<file path="src/rtl/router_lookup_arb.sv">
// Round-robin arbiter sharing one combinational routing-table lookup port among NUM_REQ requesters.
// Optional hit/miss statistics counters are compiled in when LOOKUP_STATS_EN is defined.
module router_lookup_arb #(
    parameter int NUM_REQ = 3,
    parameter int ADDR_W  = 32,
    parameter int PORT_W  = 2,
    parameter int IDX_W   = 2
) (
    input  logic                      clk,
    input  logic                      rst_n,
    input  logic [NUM_REQ-1:0]        req_valid,
    input  logic [NUM_REQ*ADDR_W-1:0] req_addr,
    output logic [NUM_REQ-1:0]        req_ready,
    output logic [NUM_REQ-1:0]        rsp_valid,
    output logic [NUM_REQ*PORT_W-1:0] rsp_port,
    output logic [NUM_REQ-1:0]        rsp_hit,
    input  logic [NUM_REQ-1:0]        rsp_ready,
    input  logic                      cfg_hold,
    output logic [ADDR_W-1:0]         lookup_addr,
    input  logic [PORT_W-1:0]         output_port,
    input  logic                      hit,
    output logic                      busy
`ifdef LOOKUP_STATS_EN
    ,
    input  logic                      stat_clr,
    output logic [15:0]               stat_hit_cnt,
    output logic [15:0]               stat_miss_cnt
`endif
);

    localparam int CW = IDX_W + 1;

    typedef enum logic {ST_IDLE, ST_LOOKUP} state_t;

    state_t                    state_q, state_d;
    logic [ADDR_W-1:0]         lookup_addr_q, lookup_addr_d;
    logic [IDX_W-1:0]          gnt_idx_q, gnt_idx_d;
    logic [IDX_W-1:0]          rr_ptr_q, rr_ptr_d;
    logic [NUM_REQ-1:0]        rsp_valid_q, rsp_valid_d;
    logic [NUM_REQ*PORT_W-1:0] rsp_port_q, rsp_port_d;
    logic [NUM_REQ-1:0]        rsp_hit_q, rsp_hit_d;

    logic [NUM_REQ-1:0]        elig;
    logic                      found;
    logic [IDX_W-1:0]          sel;
    logic [CW-1:0]             cand;
    logic                      grant;

    // A requester holding an unconsumed result is never eligible, so captures cannot overwrite.
    always_comb begin
        elig  = req_valid & ~rsp_valid_q;
        found = 1'b0;
        sel   = '0;
        cand  = '0;
        for (int k = 0; k < NUM_REQ; k++) begin
            cand = {1'b0, rr_ptr_q} + CW'(k);
            if (cand >= CW'(NUM_REQ)) cand = cand - CW'(NUM_REQ);
            if (!found && elig[cand[IDX_W-1:0]]) begin
                found = 1'b1;
                sel   = cand[IDX_W-1:0];
            end
        end
    end

    assign grant = (state_q == ST_IDLE) && !cfg_hold && found;

    always_comb begin
        state_d       = state_q;
        lookup_addr_d = lookup_addr_q;
        gnt_idx_d     = gnt_idx_q;
        rr_ptr_d      = rr_ptr_q;
        rsp_port_d    = rsp_port_q;
        rsp_hit_d     = rsp_hit_q;
        rsp_valid_d   = rsp_valid_q & ~rsp_ready;
        req_ready     = '0;
        case (state_q)
            ST_IDLE: begin
                if (grant) begin
                    req_ready[sel] = 1'b1;
                    lookup_addr_d  = req_addr[sel*ADDR_W +: ADDR_W];
                    gnt_idx_d      = sel;
                    rr_ptr_d       = (sel == IDX_W'(NUM_REQ-1)) ? '0 : sel + 1'b1;
                    state_d        = ST_LOOKUP;
                end
            end
            ST_LOOKUP: begin
                rsp_port_d[gnt_idx_q*PORT_W +: PORT_W] = output_port;
                rsp_hit_d[gnt_idx_q]   = hit;
                rsp_valid_d[gnt_idx_q] = 1'b1;
                state_d                = ST_IDLE;
            end
            default: state_d = ST_IDLE;
        endcase
    end

    always_ff @(posedge clk or negedge rst_n) begin
        if (!rst_n) begin
            state_q       <= ST_IDLE;
            lookup_addr_q <= '0;
            gnt_idx_q     <= '0;
            rr_ptr_q      <= '0;
            rsp_valid_q   <= '0;
            rsp_port_q    <= '0;
            rsp_hit_q     <= '0;
        end else begin
            state_q       <= state_d;
            lookup_addr_q <= lookup_addr_d;
            gnt_idx_q     <= gnt_idx_d;
            rr_ptr_q      <= rr_ptr_d;
            rsp_valid_q   <= rsp_valid_d;
            rsp_port_q    <= rsp_port_d;
            rsp_hit_q     <= rsp_hit_d;
        end
    end

    assign lookup_addr = lookup_addr_q;
    assign rsp_valid   = rsp_valid_q;
    assign rsp_port    = rsp_port_q;
    assign rsp_hit     = rsp_hit_q;
    assign busy        = (state_q == ST_LOOKUP);

`ifdef LOOKUP_STATS_EN
    logic [15:0] hit_cnt_q, hit_cnt_d, miss_cnt_q, miss_cnt_d;

    // Saturating counters; a clear in the capture cycle wins.
    always_comb begin
        hit_cnt_d  = hit_cnt_q;
        miss_cnt_d = miss_cnt_q;
        if (state_q == ST_LOOKUP) begin
            if (hit) begin
                if (hit_cnt_q != 16'hFFFF) hit_cnt_d = hit_cnt_q + 16'd1;
            end else begin
                if (miss_cnt_q != 16'hFFFF) miss_cnt_d = miss_cnt_q + 16'd1;
            end
        end
        if (stat_clr) begin
            hit_cnt_d  = '0;
            miss_cnt_d = '0;
        end
    end

    always_ff @(posedge clk or negedge rst_n) begin
        if (!rst_n) begin
            hit_cnt_q  <= '0;
            miss_cnt_q <= '0;
        end else begin
            hit_cnt_q  <= hit_cnt_d;
            miss_cnt_q <= miss_cnt_d;
        end
    end

    assign stat_hit_cnt  = hit_cnt_q;
    assign stat_miss_cnt = miss_cnt_q;
`endif

endmodule
</file>
<file path="config.mk">
export PLATFORM = ihp-sg13g2
export DESIGN_NAME = router_lookup_arb
export DESIGN_NICKNAME = d
export VERILOG_FILES = /design/src/rtl/router_lookup_arb.sv
export SDC_FILE = /design/constraint.sdc
export NUM_CORES = 1
export LEC_CHECK = 0
export ABC_AREA = 1
export BUFFER_PORTS_ARGS = -buffer_cell sg13g2_buf_2
export CORE_MARGIN = 20
export CORE_UTILIZATION = 45
export CTS_CLUSTER_DIAMETER = 60
export DETAILED_ROUTE_END_ITERATION = 10
export GPL_TIMING_DRIVEN = 0
export PLACE_DENSITY_LB_ADDON = 0.2
export SLEW_MARGIN = 5
export SYNTH_ARGS = -nofsm -noshare
export SYNTH_HDL_FRONTEND = slang
export SYNTH_SLANG_ARGS = --single-unit
export TNS_END_PERCENT = 20
</file>
<file path="constraint.sdc">
create_clock -name clk -period 1.4 [get_ports clk]
set_clock_uncertainty 0.05 [all_clocks]
set_input_delay 0.07 -clock clk [delete_from_list [all_inputs] [get_ports clk]]
set_output_delay 0.07 -clock clk [all_outputs]
set_load 0.1 [all_outputs]
</file>
==> results.json, run 1 <==
{
  "status": "finished with violations",
  "violations": "setup timing",
  "worstMarginPinSlew_ps": 257,
  "synth-compound-area-share": 0.0253,
  "maxCapViolCount": 0,
  "critical_path.max_fanout": 6,
  "holdCritStartpoint": "req_addr[46]",
  "holdWs_ps": 24.3,
  "io_buffers": 155,
  "numCtsBuffers": 9,
  "hold_viol": 0,
  "synth.mux.area_fraction": 0,
  "synth_area_per_cell_um2": 11.8,
  "post_synth_num_cell_types": 18,
  "clockBufferDepth": 2,
  "grt_usage": 0.0937,
  "synthFlopType": "dfrbpq_1",
  "syn_nets": 593,
  "synth_sequential_area_ratio": 0.409,
  "routed_wirelength_um": 16300,
  "hpwl_um": 12800,
  "r2r_end": "lookup_addr[3]",
  "grt_overflow": 0,
  "rsz0062_at_grt": "yes",
  "final_layout_size_suffix_gt1_frac": 0.363,
  "crit_required_ps": 1280,
  "fillers": 642,
  "drv_fanout": 0,
  "peakVddDrop_v": 0.0237,
  "yosysWarnings": 1,
  "yosysTopAreaCell": "dfrbpq_1",
  "vias": 3603,
  "grt_pass1_wl_um": 24700,
  "taps": 0,
  "relSlewSlack": 0.897,
  "gp_congestion": 0.561,
  "critical_path_class": "reg -> out",
  "rows": 29,
  "synth_area_leaders": "dfrbpq_1, nand2_1, nand3_1",
  "die_height_um": 153,
  "detail-route-antenna-nets": 0,
  "post-route-min-period_ps": 1580,
  "drtIter0Drc": 113,
  "die-area_mm2": 0.0234,
  "synth_seq_cells": 48,
  "grt_pass1_vias": 3719,
  "min_period_over_period": 1.13,
  "synth_most_common_cell": "nand2_1",
  "ys_top_cells_by_count": "nand2_1, inv_1, nand3_1, dfrbpq_1, nor2b_1",
  "p_per_area_mw_per_mm2": 1240,
  "clk_pin_slew_ps": 50,
  "slew_viol_final": 0,
  "pin_count": 156,
  "synthesis.area_mm2": 0.00574,
  "cts.sinks": 48,
  "synth_comb_area_leader": "simple AND/OR/NAND/NOR gates",
  "finalSetupTns_ps": -4570,
  "dr.pass1.iters": 5,
  "reg2reg_depth": 13,
  "hold_path_class": "in -> reg",
  "crit_path_start_kind": "register",
  "cp.arrival_ps": 1460,
  "clock.fmax_mhz": 635,
  "reg2reg_from": "gnt_idx_q[0]",
  "antenna_found_initial": 0,
  "core_area_mm2": 0.0124,
  "dp_slack_ps": -591,
  "synthSimpleGateAreaFrac": 0.404,
  "synth_xor_area_frac": 0.00253,
  "fp.dieW_um": 153,
  "p_leak_nw": 295,
  "routed_via_density": 4.96,
  "finalWorstSetupSlack_ps": -175,
  "clock_latency_ps": 230,
  "hold_end": "lookup_addr[14]",
  "fin_nets": 830,
  "avgRoutedWirePerCell_um": 22.4,
  "cts_max_level": 3,
  "grt_max_degree": 9,
  "start_util": 0.465,
  "fin_util": 0.701,
  "route.detailed.drc": 0,
  "syn_inst": 485,
  "hold_depth": 5,
  "yosysTopAreaCellShare": 0.409,
  "finalSetupViolCount": 36,
  "end_kind": "output port",
  "r2r_slack_ps": -170,
  "area_growth_pct": 50.9,
  "cts_tree": "done",
  "n_antenna_cell": 0,
  "clockRootBuffer": "buf_4"
}
-- layout by cell type, fill, tap and decap left out --
master and instances:
a21oi_2 1, buf_1 48, buf_16 6, buf_2 169
buf_4 19, buf_8 21, dfrbpq_1 43, dfrbpq_2 5
dlygate4sd3_1 6, inv_1 108, inv_2 2, inv_4 2
nand2_1 116, nand2_2 8, nand3_1 70, nor2_1 8
nor2_2 11, nor2b_1 32, nor2b_2 2, nor3_1 16
nor3_2 18, o21ai_1 15, xor2_1 1
-- power by group --
group / internal, mW / total (mW) / switching [mW]
combinational: 2.66 / 7.08 / 4.43
clock: 0.293 / 0.620 / 0.327
sequential: 2.83 / 3.06 / 0.228
-- cell type report --
cell class	count	area, µm²	area share
Clock buffer	16	181	0.0209
Buffer	25	394	0.0454
Sequential cell	48	2360	0.272
Multi-Input combinational cell	298	2660	0.307
Timing Repair Buffer	228	2450	0.282
Inverter	112	624	0.0720
-- worst max-delay path: stages, from the launching register on --
cell and delay, ps:
dfrbpq_2 220, buf_1 110, nand2_2 80, o21ai_1 110
nor2_2 70, nand3_1 70, nand2_2 80, buf_8 90
buf_16 70, buf_16 70, buf_16 70, nor2_2 60
buf_8 110
-- flip-flops by register name (all words and copies together), names as in the netlist --
register and flops:
rsp_port 6, rsp_valid 3, busy 1, rr_ptr_q 1, gnt_idx_q 2, lookup_addr 32
rsp_hit 3
-- logic make-up after synthesis --
| group | count (synthesis) |
|---|---|
| buffers and inverters | 139 |
| xor gates and xnor gates | 1 |
| AOI/OAI and AO/OA | 16 |
| and+or+nand+nor | 281 |
| DFF | 48 |
-- layer usage --
metal / global-route usage / vias up / routed length [µm]
Metal5: 0 / - / 0
Metal4: 0 / 0 / 327
Metal3: 0.139 / 76 / 6780
Metal2: 0.249 / 1558 / 9170
Metal1: - / 1969 / -
-- how the worst max path moves through the flow --
stage / startpoint / end / slack [ps] / cells after the start
after floorplan: rsp_valid[1] / req_ready[0] / -170 / 10
after global placement: rr_ptr_q[0] / req_ready[1] / -370 / 11
after detailed placement: rr_ptr_q[0] / lookup_addr[3] / -590 / 13
after CTS: gnt_idx_q[0] / req_ready[2] / -180 / 12
after global routing: rr_ptr_q[0] / req_ready[2] / -290 / 12
final: rr_ptr_q[0] / req_ready[2] / -180 / 12
-- repair_timing --
action,CTS,global route
hold endpoints to repair,11,0
pin swaps,11,7
setup buffers,23,13
hold buffers,6,0
gates resized for setup,82,34
setup endpoints to repair,39,37
-- per-stage QoR --
step	total power, mW	instance area, µm²	cells
detailed placement	8.77	7440	671
global placement	8.50	7210	640
CTS	10.4	8370	714
global route	11.3	8670	727
finish	10.8	8670	727
floorplan	7.34	5800	485
Note: power is estimated with default switching activity, not from simulation.
==> run 2: changes to the inputs <==
Settings changed: ABC_AREA 1 to not set, CORE_ASPECT_RATIO set to 0.9, CORE_UTILIZATION 45 to 42.
==> run 2 against run 1 <==
Net effect:
- the run now ends clean
- design area shrank 21%
- utilization shrank 5.2 points
- critical path depth shrank 4
- sequential share of layout area grew 7.4 points
- largest cell class is now sequential cells
- sequential cell count is the same
- via count shrank 29%
- die area shrank 8.6%
- hold slack gained 5.3 ps
- largest power group unchanged
- first-iteration DRC count shrank 15%
- worst setup slack gained 230 ps
==> results.json, run 2 <==
{
  "status": "complete, no violations",
  "detail-route-antenna-nets": 0,
  "hpwl_um": 10900,
  "clock.fmax_mhz": 742,
  "layout_commonest_cell": "buf_2",
  "critical_path_class": "reg -> out",
  "vias": 2554,
  "peakVddDrop_v": 0.0110,
  "n_antenna_cell": 0,
  "syn_nets": 378,
  "fin_nets": 583,
  "largest_reg_flops": 32,
  "critical_path.max_fanout": 8,
  "synth_sequential_area_ratio": 0.496,
  "yosysWarnings": 1,
  "path_delay_family": "simple AND/OR/NAND/NOR gates",
  "relSlewSlack": 0.899,
  "pin_count": 156,
  "post-route-min-period_ps": 1350,
  "post_synth_num_cell_types": 19,
  "p_int_mw": 4.18,
  "rsz0062_at_grt": "yes",
  "dp_slack_ps": -365,
  "clockBufferDepth": 2,
  "gp_congestion": 0.595,
  "busiest_layer": "Metal2",
  "pwr-share-comb": 0.533,
  "cts.sinks": 48,
  "area_growth_pct": 44.1,
  "fp.dieW_um": 152,
  "switchingPower_mw": 3.42,
  "slowest_stage": "dfrbpq_2",
  "core_area_mm2": 0.0105,
  "p_leak_nw": 278,
  "dr.pass1.iters": 4,
  "finalSetupViolCount": 0,
  "hold_path_class": "in -> reg",
  "sw_frac_of_total": 0.450,
  "cp.arrival_ps": 1230,
  "grt_util_metal4": 0,
  "syn_inst": 270,
  "hold_viol": 0,
  "cp_cell_sequence": "nand2b_1 -> a22oi_1 -> and2_2 -> buf_8 -> buf_4 -> buf_8 -> and2_2 -> buf_16",
  "clockRootBuffer": "buf_4",
  "clk_pin_slew_ps": 50,
  "synthFlopType": "dfrbpq_1",
  "synth_most_common_cell": "o21ai_1",
  "clock_latency_ps": 240,
  "synth_area_leaders": "dfrbpq_1, mux2_1, o21ai_1",
  "grt_overflow": 0,
  "finalWorstSetupSlack_ps": 52.6,
  "die_height_um": 141,
  "grt_pass1_vias": 2741,
  "rows": 25,
  "synth_area_per_cell_um2": 17.6,
  "end_kind": "output port",
  "synth_seq_cells": 48,
  "avgRoutedWirePerCell_um": 28.4,
  "synthesis.area_mm2": 0.00474,
  "cts_max_level": 3,
  "numCtsBuffers": 9,
  "final_layout_size_suffix_gt1_frac": 0.417,
  "p_per_area_mw_per_mm2": 1110,
  "taps": 0,
  "pwr-share-clk": 0.080,
  "maxCapViolCount": 0,
  "ys_top_cells_by_count": "o21ai_1, dfrbpq_1, mux2_1, inv_1, a21o_1",
  "min_period_over_period": 0.962,
  "routed_wirelength_um": 13600,
  "worstMarginPinSlew_ps": 253,
  "slew_viol_final": 0,
  "slowest_delay_ps": 200,
  "cp.buffers_inverters": 4,
  "crit_required_ps": 1280,
  "drv_fanout": 0,
  "grt_util_metal2": 0.203,
  "grt_pass1_wl_um": 19800,
  "die-area_mm2": 0.0214,
  "grt_max_degree": 11,
  "start_util": 0.450,
  "drtIter0Drc": 96,
  "io_buffers": 155,
  "yosysTopAreaCellShare": 0.496,
  "antenna_found_initial": 0,
  "power_mw": 7.60,
  "crit_path_start_kind": "register",
  "seq_power_share": 0.387,
  "final_cell_mix": "buf_2, o21ai_1, mux2_1, dfrbpq_1, buf_1",
  "cts_tree": "done",
  "route.detailed.drc": 0,
  "yosysTopAreaCell": "dfrbpq_1",
  "routed_via_density": 5.32,
  "grt_util_metal3": 0.146,
  "grt_usage": 0.0855
}
-- run 2: changes by cell type in the layout (fill, tap and decap cells not counted), sizes merged, moves of 3 or more --
cell and change:
nand3 -70, and2 +3, nand2b +3, nand2 -122, nor2 -15, inv -77, o21ai +55, nor3 -33
nor2b -27, mux2 +42, a21o +32, buf -40
-- run 2: power by group through the flow --
| stage | Combinational [mW] | Sequential (mW) | Clock [mW] |
|---|---|---|---|
| global route | 4.23 | 2.99 | 0.677 |
| floorplan | 1.01 | 4.97 | 0 |
| finish | 4.05 | 2.94 | 0.609 |
| global placement | 3.84 | 2.94 | 0 |
| detailed placement | 3.92 | 2.96 | 0 |
| CTS | 4.02 | 2.95 | 0.623 |
-- run 2: final cells by class --
class                           instances  area [µm²]
Clock buffer                           16         181
Timing Repair Buffer                  197        1900
Sequential cell                        48        2360
Fill cell                             562        3700
Multi-Input combinational cell        168        2050
Buffer                                 16         142
Inverter                               35         192
-- run 2: tightest hold or removal path, cell delays in order --
cell	delay, ps
buf_2	60
inv_1	30
o21ai_1	60
a21o_1	80
-- run 2: worst paths after layout --
check / end / from / slack, ps / cells past startpoint
worst max-delay path: req_ready[1] / gnt_idx_q[0] / 50 / 8
worst min-delay path: lookup_addr[23] / req_addr[87] / 30 / 4
worst max register to register: lookup_addr[5] / gnt_idx_q[0] / 100 / 8
worst min register to register: rr_ptr_q[0] / rr_ptr_q[0] / 260 / 2
max in group asynchronous: rsp_hit[1] / rst_n / 720 / 4
min in group asynchronous: lookup_addr[28] / rst_n / 150 / 2
-- run 2: per-stage QoR --
| stage | cells | utilization | area, µm² | setup TNS, ps | hold WS (ps) |
|---|---|---|---|---|---|
| floorplan | 270 | - | 4750 | 0 | 93.8 |
| detailed placement | 449 | 0.602 | 6330 | -6980 | 157 |
| global route | 480 | 0.649 | 6830 | -109 | 10.2 |
| CTS | 473 | 0.641 | 6750 | 0 | 17.5 |
| global placement | 425 | 0.585 | 6160 | 0 | 155 |
| finish | 480 | 0.649 | 6830 | 0 | 29.6 |
-- run 2: layer usage --
| layer | share of wire | wire length [µm] |
|---|---|---|
| Metal3 | 0.47 | 6360 |
| Metal2 | 0.52 | 7090 |
| Metal5 | 0 | 0 |
| Metal4 | 0.013 | 176 |
-- run 2: what timing repair did --
action	4_1_cts	5_1_grt
setup endpoints to repair	30	29
setup buffers	4	7
endpoints found under the hold margin	12	0
resized for setup	24	9
pin swaps	0	2
hold buffers	6	0
-- run 2: kinds of logic after synthesis --
group,count (synthesis),share of synthesized area
AOI/OAI and AO/OA,104,0.224
muxes,42,0.161
and+or+nand+nor,22,0.0429
buffers and inverters,54,0.0762
DFF,48,0.496
==> run 3: changes to the inputs <==
Settings changed: PLACE_DENSITY set to 0.78, PLACE_DENSITY_LB_ADDON 0.2 to not set.
==> run 3 against run 2 <==
Net effect:
- register-to-register slack lost 20 ps
- sequential share of layout area shrank 0.23 points
- sequential power is essentially flat
- non-clock buffer count shrank 2
- combinational power is essentially flat
- global-route usage shrank 0.28 points
- final cell count shrank 0.42%
- worst setup slack gained 29 ps
- critical path depth is the same
- first-iteration DRC count grew 29%
- wire length shrank 1.9%
==> results.json, run 3 (same netlist as run 2, synthesis figures left out) <==
{
  "status": "complete, no violations",
  "numCtsBuffers": 9,
  "holdWs_ps": 37.0,
  "p_per_area_mw_per_mm2": 1110,
  "grt_usage": 0.0828,
  "end_kind": "register",
  "avgRoutedWirePerCell_um": 28.0,
  "fin_util": 0.653,
  "final_layout_size_suffix_gt1_frac": 0.421,
  "cts.sinks": 48,
  "antenna_found_initial": 0,
  "cp.arrival_ps": 1390,
  "rsz0062_at_grt": "no",
  "drtIter0Drc": 124,
  "clockBufferDepth": 2,
  "slowest_delay_ps": 190,
  "pin_count": 156,
  "layout_commonest_cell": "buf_2",
  "gp_congestion": 0.590,
  "maxCapViolCount": 0,
  "place_area_mm2": 0.00634,
  "final_cell_area_mm2": 0.00687,
  "die-area_mm2": 0.0214,
  "r2r_slack_ps": 80,
  "drv_fanout": 0,
  "relSlewSlack": 0.900,
  "crit_path_start_kind": "register",
  "final_cell_mix": "buf_2, o21ai_1, mux2_1, dfrbpq_1, buf_1",
  "cts_tree": "done",
  "slew_viol_final": 0,
  "critical_path_class": "reg -> reg",
  "critical_path.max_fanout": 8,
  "grt_overflow": 0,
  "worstMarginPinSlew_ps": 250,
  "finalSetupTns_ps": 0,
  "grt_pass1_wl_um": 19500,
  "p_leak_nw": 276,
  "detail-route-antenna-nets": 0,
  "routed_wirelength_um": 13400,
  "fin_nets": 581,
  "grt_pass1_vias": 2797,
  "clockRootBuffer": "buf_4",
  "grt_max_degree": 9,
  "hpwl_um": 10900,
  "dr.pass1.iters": 4,
  "finalSetupViolCount": 0,
  "die_height_um": 141,
  "post-route-min-period_ps": 1320,
  "start_util": 0.450,
  "rows": 25,
  "cp_cell_sequence": "nand2b_2 -> a22oi_1 -> and2_2 -> buf_8 -> buf_4 -> buf_2 -> mux2_1 -> a21o_1",
  "fp.dieW_um": 152,
  "core_area_mm2": 0.0105,
  "routed_via_density": 5.30,
  "min_period_over_period": 0.942,
  "io_buffers": 155,
  "slowest_stage": "dfrbpq_2",
  "clock.fmax_mhz": 759,
  "n_antenna_cell": 0,
  "peakVddDrop_v": 0.0122,
  "largest_reg_flops": 32,
  "cts_max_level": 3,
  "clk_pin_slew_ps": 50,
  "area_growth_pct": 45.0,
  "clock_latency_ps": 220,
  "route.detailed.drc": 0,
  "vias": 2533,
  "hold_path_class": "in -> reg",
  "crit_required_ps": 1470,
  "taps": 0,
  "hold_viol": 0
}
-- run 3: worst paths after layout --
path | cells past startpoint | from | endpoint
hold reg to reg | 2 | rsp_valid[1] | rsp_valid[1]
setup reg to reg | 8 | gnt_idx_q[0] | lookup_addr[30]
max in group asynchronous | 4 | rst_n | lookup_addr[18]
min in group asynchronous | 2 | rst_n | lookup_addr[13]
setup / recovery | 8 | gnt_idx_q[0] | lookup_addr[30]
hold / removal | 4 | req_addr[75] | lookup_addr[11]
-- run 3: repair_timing --
action                                  CTS  global route
endpoints found under the setup margin   29            29
pin swaps                                 1             2
hold buffers                              6             0
setup buffers                             3             5
endpoints found under the hold margin    10             0
gates resized for setup                  23            11
-- run 3: per-stage QoR --
stage / cells / total power [mW] / setup slack [ps]
4_1_cts: 473 / 7.60 / 8.00
3_3_place_gp: 425 / 6.78 / 77.2
2_1_floorplan: 270 / 5.98 / 65.1
5_1_grt: 478 / 7.92 / 10.0
6_report: 478 / 7.64 / 81.8
3_5_place_dp: 450 / 6.90 / -367
-- run 3: area by class of cell --
cell class              count  area, µm²
fillers                   561       3650
clock buffers              16        181
plain buffers              17        180
inverters                  35        192
multi-input cells         168       2060
repair buffers            194       1900
flip-flops and latches     48       2360
-- run 3: routing by layer --
layer | track usage | wire, µm | up-vias | share of wire
Metal2 | 0.200 | 7120 | 1137 | 0.53
Metal4 | 0 | 126 | 0 | 0.0094
Metal1 | - | - | 1370 | -
Metal3 | 0.139 | 6120 | 26 | 0.46
Metal5 | 0 | 0 | - | 0
-- run 3: power by group --
group | total (mW) | internal [mW] | switching (mW)
Combinational | 4.08 | 1.18 | 2.90
Sequential | 2.95 | 2.73 | 0.220
Clock | 0.608 | 0.293 | 0.315
-- run 3: critical path, delay by kind of cell (launching register included) --
| family | cells | cell delay [ps] |
|---|---|---|
| mux | 1 | 190 |
| simple gates | 2 | 250 |
| flops | 1 | 190 |
| buf+inv | 3 | 330 |
| compound gates | 2 | 200 |
